[config.mk]
export PLATFORM = asap7
export DESIGN_NAME = fifo_rd_tx_sched
export DESIGN_NICKNAME = d
export VERILOG_FILES = /design/src/rtl/fifo_uart_pkg.sv /design/src/rtl/fifo_rd_tx_cnt.sv /design/src/rtl/fifo_rd_tx_sched.sv
export SDC_FILE = /design/constraint.sdc
export NUM_CORES = 1
export LEC_CHECK = 0
export BUFFER_PORTS_ARGS = -buffer_cell BUFx2_ASAP7_75t_R
export CAP_MARGIN = 20
export CORE_UTILIZATION = 45
export CORNER = WC
export DETAILED_ROUTE_END_ITERATION = 10
export PLACE_DENSITY = 0.68
export SYNTH_ARGS = -nofsm -noshare
export SYNTH_HDL_FRONTEND = slang
export SYNTH_SLANG_ARGS = --single-unit
[constraint.sdc]
# times in ps, capacitances in fF
create_clock -name r_clk_rd -period 450 [get_ports r_clk_rd]
set_input_delay 90 -clock r_clk_rd [delete_from_list [all_inputs] [get_ports r_clk_rd]]
set_output_delay 90 -clock r_clk_rd [all_outputs]
set_load 1 [all_outputs]
[src/rtl/fifo_uart_pkg.sv]
// Shared definitions for the asynchronous UART FIFO and its read-side scheduler.
// Holds the scheduler state encoding, the default data width, and the FIFO
// geometry that the read- and write-side pointer blocks also use.
package fifo_uart_pkg;

  localparam int DATA_WIDTH_DEF = 8;
  localparam int FIFO_DEPTH     = 8;
  localparam int FIFO_PTR_W     = 4;   // one extra bit for wrap detection

  // Read-side scheduler states, fixed 3-bit encoding
  typedef enum logic [2:0] {
    ST_IDLE      = 3'd0,
    ST_SEND      = 3'd1,
    ST_WAIT_BUSY = 3'd2,
    ST_WAIT_DONE = 3'd3,
    ST_GAP       = 3'd4
  } rd_state_e;

  function automatic int max_int(input int a, input int b);
    return (a > b) ? a : b;
  endfunction

endpackage

[src/rtl/fifo_rd_tx_cnt.sv]
// Loadable up-counter with terminal-count compare. The scheduler shares one
// instance between the busy-rise timeout and the inter-frame gap, switching
// the terminal value with the state it is timing.
module fifo_rd_tx_cnt #(
  parameter int W = 5
) (
  input  logic         r_clk_rd,
  input  logic         r_rst_rd,
  input  logic         load,
  input  logic [W-1:0] load_val,
  input  logic         inc,
  input  logic [W-1:0] term,
  output logic [W-1:0] count,
  output logic         tc
);

  // Count register: load wins over increment
  always_ff @(posedge r_clk_rd or negedge r_rst_rd) begin
    // NOTE: sequential state is written with <= so every flop samples the
    // pre-edge values of its neighbours regardless of process order.
    if (!r_rst_rd) begin
      count <= '0;
    end else if (load) begin
      count <= load_val;
    end else if (inc) begin
      count <= count + 1'b1;
    end
  end

  assign tc = (count == term);

endmodule

[src/rtl/fifo_rd_tx_sched.sv]
// Read-side scheduler for the 8-deep asynchronous UART FIFO (read clock domain).
// Pops the head word when the FIFO is non-empty, hands it to the UART TX with
// a one-cycle valid pulse, waits for the TX busy frame, then enforces an
// inter-frame gap. A missing busy rise within BUSY_TO cycles drops the byte
// and sets a sticky error flag.
// Optional: define FIFO_RD_TX_SCHED_STATS_EN to add frame/drop statistics.
module fifo_rd_tx_sched
  import fifo_uart_pkg::*;
#(
  parameter int DATA_WIDTH = DATA_WIDTH_DEF,
  parameter int GAP_CYC    = 2,
  parameter int BUSY_TO    = 16,
  parameter int TO_W       = 5
) (
  input  logic                  r_clk_rd,
  input  logic                  r_rst_rd,
  input  logic                  en_i,
  input  logic                  fifo_empty_i,
  input  logic [DATA_WIDTH-1:0] fifo_rd_data_i,
  output logic                  fifo_rd_inc_o,
  output logic [DATA_WIDTH-1:0] tx_data_o,
  output logic                  tx_data_valid_o,
  input  logic                  tx_busy_i,
  input  logic                  err_clr_i,
  output logic                  err_to_o,
  output logic                  active_o
`ifdef FIFO_RD_TX_SCHED_STATS_EN
  ,
  output logic [15:0]           tx_count_o,
  output logic [7:0]            drop_count_o
`endif
);

  // A zero gap would let IDLE re-sample a stale empty flag; one cycle minimum.
  localparam int GAP_EFF = max_int(GAP_CYC, 1);
  localparam logic [TO_W-1:0] BUSY_TC = TO_W'(BUSY_TO - 1);
  localparam logic [TO_W-1:0] GAP_TC  = TO_W'(GAP_EFF - 1);

  rd_state_e        state;
  rd_state_e        next_state;

  logic [TO_W-1:0]  cnt;
  logic [TO_W-1:0]  cnt_term;
  logic             cnt_tc;
  logic             cnt_load;
  logic             cnt_inc;

  logic             pop;         // IDLE -> SEND: capture head word, pulse inc
  logic             start;       // SEND -> WAIT_BUSY: pulse valid
  logic             timeout;     // busy never rose in time, byte dropped
  logic             frame_done;  // WAIT_DONE -> GAP: TX finished the frame

  // Shared timeout/gap counter
  fifo_rd_tx_cnt #(
    .W (TO_W)
  ) u_cnt (
    .r_clk_rd (r_clk_rd),
    .r_rst_rd (r_rst_rd),
    .load     (cnt_load),
    .load_val ('0),
    .inc      (cnt_inc),
    .term     (cnt_term),
    .count    (cnt),
    .tc       (cnt_tc)
  );

  // State register
  always_ff @(posedge r_clk_rd or negedge r_rst_rd) begin
    if (!r_rst_rd) begin
      state <= ST_IDLE;
    end else begin
      state <= next_state;
    end
  end

  // Next-state decode; a pop decision is only ever taken in IDLE
  always_comb begin
    // NOTE: every combinational output gets a default first, so no path
    // through the case leaves it unassigned and no latch is inferred.
    next_state = state;
    case (state)
      ST_IDLE: begin
        if (en_i && !fifo_empty_i) next_state = ST_SEND;
      end
      ST_SEND: begin
        if (!tx_busy_i) next_state = ST_WAIT_BUSY;
      end
      ST_WAIT_BUSY: begin
        if (tx_busy_i)   next_state = ST_WAIT_DONE;
        else if (cnt_tc) next_state = ST_GAP;
      end
      ST_WAIT_DONE: begin
        if (!tx_busy_i) next_state = ST_GAP;
      end
      ST_GAP: begin
        if (cnt_tc) next_state = ST_IDLE;
      end
      default: next_state = ST_IDLE;
    endcase
  end

  // Output/control decode: event strobes and counter control
  always_comb begin
    pop        = (state == ST_IDLE)      && (next_state == ST_SEND);
    start      = (state == ST_SEND)      && (next_state == ST_WAIT_BUSY);
    timeout    = (state == ST_WAIT_BUSY) && !tx_busy_i && cnt_tc;
    frame_done = (state == ST_WAIT_DONE) && !tx_busy_i;

    // Counter restarts from zero on every state change and only advances
    // while timing a wait that is still in progress.
    cnt_load   = (state != next_state);
    cnt_inc    = ((state == ST_WAIT_BUSY) || (state == ST_GAP)) && !cnt_load;
    cnt_term   = (state == ST_WAIT_BUSY) ? BUSY_TC : GAP_TC;
  end

  // Registered outputs: pulses, captured byte, sticky timeout flag
  always_ff @(posedge r_clk_rd or negedge r_rst_rd) begin
    if (!r_rst_rd) begin
      fifo_rd_inc_o   <= 1'b0;
      tx_data_valid_o <= 1'b0;
      tx_data_o       <= '0;
      err_to_o        <= 1'b0;
    end else begin
      fifo_rd_inc_o   <= pop;
      tx_data_valid_o <= start;
      if (pop) tx_data_o <= fifo_rd_data_i;
      // Setting outranks a simultaneous clear so no timeout is ever lost
      if (timeout)        err_to_o <= 1'b1;
      else if (err_clr_i) err_to_o <= 1'b0;
    end
  end

  assign active_o = (state != ST_IDLE);

`ifdef FIFO_RD_TX_SCHED_STATS_EN
  // Frame counter wraps, drop counter saturates
  always_ff @(posedge r_clk_rd or negedge r_rst_rd) begin
    if (!r_rst_rd) begin
      tx_count_o   <= '0;
      drop_count_o <= '0;
    end else begin
      if (frame_done) tx_count_o <= tx_count_o + 16'd1;
      if (timeout && (drop_count_o != 8'hFF)) drop_count_o <= drop_count_o + 8'd1;
    end
  end
`endif

endmodule

== Word-level counts from Yosys, hierarchy flattened ==
Index checks and enable logic that the tools add are counted.

* Flip-flop bits (word level): 19
* Output and inout port bits: 12
* Logic and storage cells: 41

* Add/sub/neg operators: 1
* Equality and inequality tests: 8
* Mux-type cells: 12
* Reduce and logical (&&, ||, !) cells: 14

{| class="wikitable"
|+ Operator list
! cell !! number
|-
| 3-bit 2-to-1 mux || 6
|-
| 3-bit one-hot mux with 5 select lines || 1
|-
| 5-bit 2-to-1 mux || 2
|-
| 3-bit by 2-bit equality test with 1-bit output (second input constant) || 3
|-
| 3-bit by 1-bit equality test with 1-bit output (second input constant) || 2
|-
| 1-bit logical AND || 6
|-
| 5-bit by 1-bit adder with 5-bit output (second input constant) || 1
|-
| 5-bit by 4-bit equality test with 1-bit output || 1
|-
| 4-bit 2-to-1 mux || 1
|-
| 2-bit nonzero test || 2
|-
| 3-bit equality test (second input constant) || 1
|-
| 1-bit logical NOT || 3
|-
| 3-bit logical NOT || 1
|-
| 3-bit != test || 1
|-
| 3-bit nonzero test || 1
|-
| 1-bit 2-to-1 mux || 2
|-
| 1-bit logical OR || 1
|}

== Logic depth before layout (Yosys ltp) ==
Gate-level depths: netlist of the first run.

* Depth after elaboration: 11
* Gate-level depth with buffers: 7
* Gate-level depth less buffers: 5

== Modules after synthesis ==
Synthesis of the first run repeated with hierarchy kept, for this count alone.

* Cell total of the unflattened synthesis: 114
* Area, all modules: 16.446 um^2

{| class="wikitable"
|+ Modules (own cells, without submodules)
! module !! instances !! cells an instance !! area an instance (um^2) !! sequential area each (um^2)
|-
| fifo_rd_tx_sched || 1 || 77 || 10.891 || 5.307
|-
| fifo_rd_tx_cnt || 1 || 37 || 5.555 || 1.895
|}

== Least setup slack after synthesis of the first run ==
OpenSTA, ideal clock, no wires.

* Path kind: flip-flop to flip-flop
* Start point: register u_cnt.count[2]
* End point: register state[1]
* Data arrival time: 386.6 ps
* Slack: 52.9 ps
* Stages on the path, launching flop included: 7
* Clock period less this slack: 397.1 ps
* Cells stage by stage: DFFASRHQNx1 -> OR2x2 -> OR5x1 -> AO21x2 -> AO21x1 -> OA211x2 -> BUFx6f

* Word-level cells in the longest chain between the ends: 4

{| class="wikitable"
|+ RTL lines
! what !! RTL line !! RTL
|-
| start: declaration || fifo_rd_tx_cnt.sv:13 || <nowiki>output logic [W-1:0] count,</nowiki>
|-
| start signal: assignment || fifo_rd_tx_cnt.sv:24 || <nowiki>count <= load_val;</nowiki>
|-
| start signal: assignment || fifo_rd_tx_cnt.sv:26 || <nowiki>count <= count + 1'b1;</nowiki>
|-
| 5-bit by 4-bit equality test with 1-bit output * || fifo_rd_tx_cnt.sv:30 || <nowiki>assign tc = (count == term);</nowiki>
|-
| 3-bit 2-to-1 mux || fifo_rd_tx_sched.sv:90 || <nowiki>else if (cnt_tc) next_state = ST_GAP;</nowiki>
|-
| 3-bit 2-to-1 mux || fifo_rd_tx_sched.sv:89 || <nowiki>if (tx_busy_i) next_state = ST_WAIT_DONE;</nowiki>
|-
| 3-bit one-hot mux with 5 select lines * || fifo_rd_tx_sched.sv:81 || <nowiki>case (state)</nowiki>
|-
| named net next_state[1] || fifo_rd_tx_sched.sv:40 || <nowiki>rd_state_e next_state;</nowiki>
|-
| end signal: assignment || fifo_rd_tx_sched.sv:72 || <nowiki>state <= next_state;</nowiki>
|-
| end: declaration || fifo_rd_tx_sched.sv:39 || <nowiki>rd_state_e state;</nowiki>
|}

The timed path passes the listed nets; every way through them passes the cells marked *.
A chain may end at the register's enable or synchronous reset.

== Worst setup path after layout of the first run ==
* Start point: register state[2]
* End point: output active_o

* Word-level cells in the longest chain between the ends: 1

{| class="wikitable"
|+ RTL lines
! what !! RTL line !! RTL
|-
| 3-bit nonzero test || fifo_rd_tx_sched.sv:133 || <nowiki>assign active_o = (state != ST_IDLE);</nowiki>
|-
| end: declaration || fifo_rd_tx_sched.sv:26 || <nowiki>output logic active_o</nowiki>
|}

No other way between the ends.

==> metrics, run 1 <==
RSZ-0062 raised after global routing no; H-tree lvl count 1; GPL Wtd Cong 0.4786; die area 59.64 um^2; Final Hold Vio Count 0; clk buf depth 2; fin crit share 95.79%; io pins 26; Avg Cell Area, Syn 0.1459 um^2; site row count 20; Detailed Routing Iterations Pass 1 2; max-cap violations 0; drt drc 0; die height 7.723 um; Worst Tran Pin Value 124.5 ps; Sink Count 19; number of fill cells ~180; CP startpoint state[2]; Hold WC Path Type in -> reg; Setup Fix Bufs, Post-CTS 0; CP startpoint kind register; Final min period 431.0 ps; number of distinct library cells after synthesis 27; first-pass GRT wire length 413 um; Compound-Gate Fraction of Synth Area 16.32%; vias per inst 5.358; Crit. End Element output pin; CTS root buffer BUFx2; global route total overflow 0; Clk Latency, worst-skew pair between 60 and 70 ps; Starting DRT DRC Count 32; status finished, final reports clean; share of cells above drive strength 1 34.69%; WP data arrival 341 ps; Initial Util 48.14%; Final setup viols 0; TritonCTS buffer count 3; Worst slew margin 61.09%; cell count after synthesis 101; ANT cells 0; CTS Hold Bufs 0; Max VDD drop 5.540 mV; Final HPWL DP 201.5 um; P per Cell Area about 10000 nW/um^2; Multi-input gate area 5.992 um^2; most common cell after layout, fill and taps aside BUFx2; Synth warnings 1; most frequent cells in the layout BUFx2, DFFASRHQNx1, TIEHIx1; total number of vias 1002; Critical R2R Launch state[2]; Area Growth Syn to Fin 25.32%; port bufs 25; post-route ant nets 0; largest net degree at the start of global routing 20; Max Fclk 2.320 GHz; post-CTS resize count 0; fin. max-slew vios 0; CP required 360 ps; leakage power 0.1624 uW; worst-path maximum fanout 8; FF/Latch Area about 7.2 um^2; final net count 162; Final TNS setup 0 ps; Die W 7.723 um; Hold Path Origin err_clr_i; Finished Cell Area between 15 and 20 um^2; total track usage under 10%; Simple-Gate Fraction of Synth Area 19.88%; Post-Syn Area 14.74 um^2; CTS tree done; Yosys reg bits 19; post-synth top area cell DFFASRHQNx1; main combinational cell family by area after synthesis simple AND/OR/NAND/NOR gates; adder-cell share of the synthesized area 0%; xor/xnor share of the synthesized area 4.451%; Clock Skews 5.327 ps; Placed Area 18.18 um^2; top-area cell type share of the netlist area 48.86%; core area 30.62 um^2; clock slew at reported path FFs 49 ps; sequential fraction of the synthesis area 48.86%; WL/cell ~1.3 um; Area contributors post-synth DFFASRHQNx1, AO21x1, NOR2x1; WL final 246 um; critical path type reg -> out; vias in the first global route 958
cell usage after synthesis:
cell         instances
AND2x2               4
AND3x1               7
AO21x1              10
AO21x2               1
AO31x2               1
AOI211x1             1
AOI21x1              1
AOI221x1             1
BUFx3                3
BUFx6f               3
DFFASRHQNx1         19
INVx1               17
INVx2                1
NAND2x1              3
NAND3x1              1
NOR2x1               9
OA211x2              1
OA21x2               2
OAI21x1              2
OAI22x1              1
OR2x2                4
OR3x1                1
OR4x1                2
OR5x1                1
TIEHIx1              1
XNOR2x1              1
XOR2x2               3
per-stage QoR:
stage	util [%]	hold slack [ps]	std cells	setup slack, ps	power (uW)
floorplan	-	61.75	119	52.87	149.0
global placement	59.38	80.62	183	62.06	162.4
detailed placement	59.38	82.80	183	59.63	163.4
CTS	60.33	22.23	187	18.99	181.8
global route	60.33	18.74	187	4.474	189.1
finish	60.33	23.26	187	18.96	180.7
area by class of cell:
cell class              instances  area share (%)
flip-flops and latches         19           38.99
multi-input cells              57           32.44
repair buffers                 30           11.84
well taps                      40           6.314
tie cells                      19           4.499
inverters                      18           4.341
clock buffers                   4           1.579
critical path, stage by stage (launching register included):
cell and delay (ps):
DFFASRHQNx1 118, BUFx2 59, AND3x1 49, INVx1 16, BUFx2 31
flip-flops by register name, summed over array words and instances, names as in the netlist:
| signal | flops |
|---|---|
| err_to_o | 1 |
| u_cnt.count | 5 |
| tx_data_o | 8 |
| state | 3 |
| tx_data_valid_o | 1 |
| fifo_rd_inc_o | 1 |
kinds of logic after synthesis:
group | after synthesis
AND/OR/NAND/NOR | 32
buffers and inverters | 24
AO/OA/AOI/OAI | 21
flip-flops | 19
XOR/XNOR | 4
other | 1
power by group:
part / internal, uW / switching (uW) / total, uW
Combinational: 49.4 / 45.3 / 94.8
Sequential: 54.8 / 12.3 / 67.2
Clock: 7.05 / 11.6 / 18.6
Total: 111 / 69.2 / 181
final timing paths:
check,slack [ps],cells past startpoint,end
hold / removal,23,2,err_to_o
min in group asynchronous,29,1,u_cnt.count[2]
setup reg to reg,52,5,tx_data_o[0]
hold reg to reg,81,1,err_to_o
setup / recovery,19,4,active_o
max in group asynchronous,385,1,tx_data_o[0]
per-layer routing:
| metal | track usage [%] | vias up | wire, um |
|---|---|---|---|
| M4 | 2.102 | 19 | 22 |
| M2 | 12.05 | 539 | 89 |
| M3 | 10.65 | 53 | 122 |
| M5 | 2.432 | 0 | 12 |
| M6 | 0 | 0 | 0 |
| M1 | - | 391 | - |
| M7 | 0 | - | 0 |
(Power assumes the default switching activity.)
==> run 2: changes to the inputs <==
Settings changed: CORE_ASPECT_RATIO set to 1.1.
==> run 2 against run 1 <==
Worst hold slack got worse by 0.17 ps; clock power rose by 33%; worst setup slack better by 16 ps; register-to-register slack worse by 9 ps; sequential share of layout area fell by 0.43 points.
==> metrics, run 2 (synthesis results as in run 1) <==
port bufs 25 (unchanged); Max Fclk 2.411 GHz (+3.9%); Starting DRT DRC Count 22 (-31%); Final Hold Vio Count 0 (unchanged); CTS tree done; largest net degree at the start of global routing 20 (unchanged); Area Growth Syn to Fin 26.71%; Initial Util 48.14% (unchanged); Clock Skews 6.338 ps (+1.012 ps); fin crit share 92.19% (-3.6 points); leakage power 0.1660 uW (+2.2%); Detailed Routing Iterations Pass 1 3 (+1); final core area utilization 61.00% (+0.67 points); global route total overflow 0 (unchanged); CP dominant cell by count BUFx2; WL final 236 um (-4.1%); Max stage delay on crit path 103 ps (-15 ps); Hold Path Origin err_clr_i; CTS Hold Bufs 0 (unchanged); Critical R2R Launch state[2]; die height 8.002 um (+3.6%); first-pass GRT wire length 420 um (+1.7%); P per Cell Area 10030 nW/um^2 (+2.5%); Final setup viols 0 (unchanged); GPL Wtd Cong 0.4870 (+1.8%); fin. max-slew vios 0 (unchanged); Setup Fix Bufs, Post-CTS 0 (unchanged); vias per inst 5.196 (-3.0%); TritonCTS buffer count 3 (unchanged); Clk Latency, worst-skew pair 67 ps (about the same); CP startpoint kind register; Hold EP err_to_o; max-cap violations 0 (unchanged); ANT cells 0 (unchanged); Crit. End Element output pin; total number of vias 982 (-2.0%); Final HPWL DP 186.9 um (-7.2%); R2R Setup Slk 43 ps (-9 ps); Hold WC Path Type in -> reg; status finished, final reports clean; Final min period 414.8 ps (-16.20 ps); most common cell after layout, fill and taps aside BUFx2; r2r endpoint u_cnt.count[4]; number of flip-flops in the largest register 8 (unchanged); drt drc 0 (unchanged); Die W 7.456 um (-3.5%); worst-path maximum fanout 8 (unchanged); die area 59.66 um^2 (about the same); post-route ant nets 0 (unchanged); Worst Tran Pin Value 128.5 ps (+4.003 ps); post-CTS resize count 0 (unchanged); site row count 21 (+5.0%); CP required 360 ps (about the same); Sink Count 19 (unchanged); H-tree lvl count 1 (unchanged); Largest regs tx_data_o x8, u_cnt.count x5, state x3; most frequent cells in the layout BUFx2, DFFASRHQNx1, TIEHIx1; share of cells above drive strength 1 34.69% (unchanged); Worst slew margin 59.84% (-1.3 points); critical path type reg -> out; WL/cell 1.249 um (-5.1%); Critical Path Slowest Stage Cell DFFASRHQNx1; vias in the first global route 956 (-0.21%); io pins 26 (unchanged); worst-case reg-to-reg path depth 5 (unchanged); critical-path cell list BUFx2 > AND3x1 > INVx1 > BUFx2; final net count 162 (unchanged); clk buf depth 2 (unchanged); WP data arrival 325 ps (-16 ps); hold path depth 2 (unchanged); CTS root buffer BUFx2; core area 30.62 um^2 (unchanged); total track usage 5.151% (-0.37 points); Reg with most FFs tx_data_o; Final TNS setup 0 ps (unchanged); clock slew at reported path FFs 50 ps (about the same); RSZ-0062 raised after global routing no; Max VDD drop 5.285 mV (-4.6%)
==> run 2: critical path: cells and delay by family (launching register included) <==
| kind | cells | cell delay, ps |
|---|---|---|
| DFF | 1 | 103 |
| buffers and inverters | 3 | 102 |
| and+or+nand+nor | 1 | 52 |
==> run 2: area by class of cell <==
type,instances,area (um^2)
tie cells,19,0.8311
multi-input cells,57,5.992
fillers,159,11.94
repair buffers,30,2.202
well taps,42,1.225
flip-flops and latches,19,7.203
clock buffers,4,0.4228
inverters,18,0.8019
==> run 2: worst max path at each step <==
stage / startpoint / end / slack (ps)
CTS: state[0] / active_o / 33
global placement: state[2] / u_cnt.count[4] / 54
global route: state[0] / active_o / 21
finish: state[0] / active_o / 35
floorplan: u_cnt.count[2] / state[1] / 53
detailed placement: state[2] / u_cnt.count[4] / 50
==> run 2: routing by layer <==
metal  global-route usage (%)  share of wire [%]  routed length (um)
M4                      1.345                6.8                  16
M7                          0                  0                   0
M3                      9.903                 47                 111
M6                          0                  0                   0
M5                      2.457                7.6                  18
M2                      11.63                 39                  91
==> run 2: power by group <==
group / switching, uW / internal [uW] / total (uW)
logic: 45.6 / 50.0 / 95.7
registers: 12.0 / 54.8 / 66.8
clock network: 12.1 / 12.7 / 24.8
total: 69.6 / 118 / 187
==> run 2: metrics by stage <==
step	power, uW	hold WS, ps	instance area [um^2]	setup WS [ps]	cells
CTS	188.6	22.57	18.68	33.15	189
detailed placement	163.9	82.74	18.25	50.29	185
floorplan	149.0	61.75	15.53	52.87	119
global route	195.7	20.35	18.68	21.39	189
finish	187.3	23.09	18.68	35.16	189
global placement	163.2	80.80	18.25	54.45	185
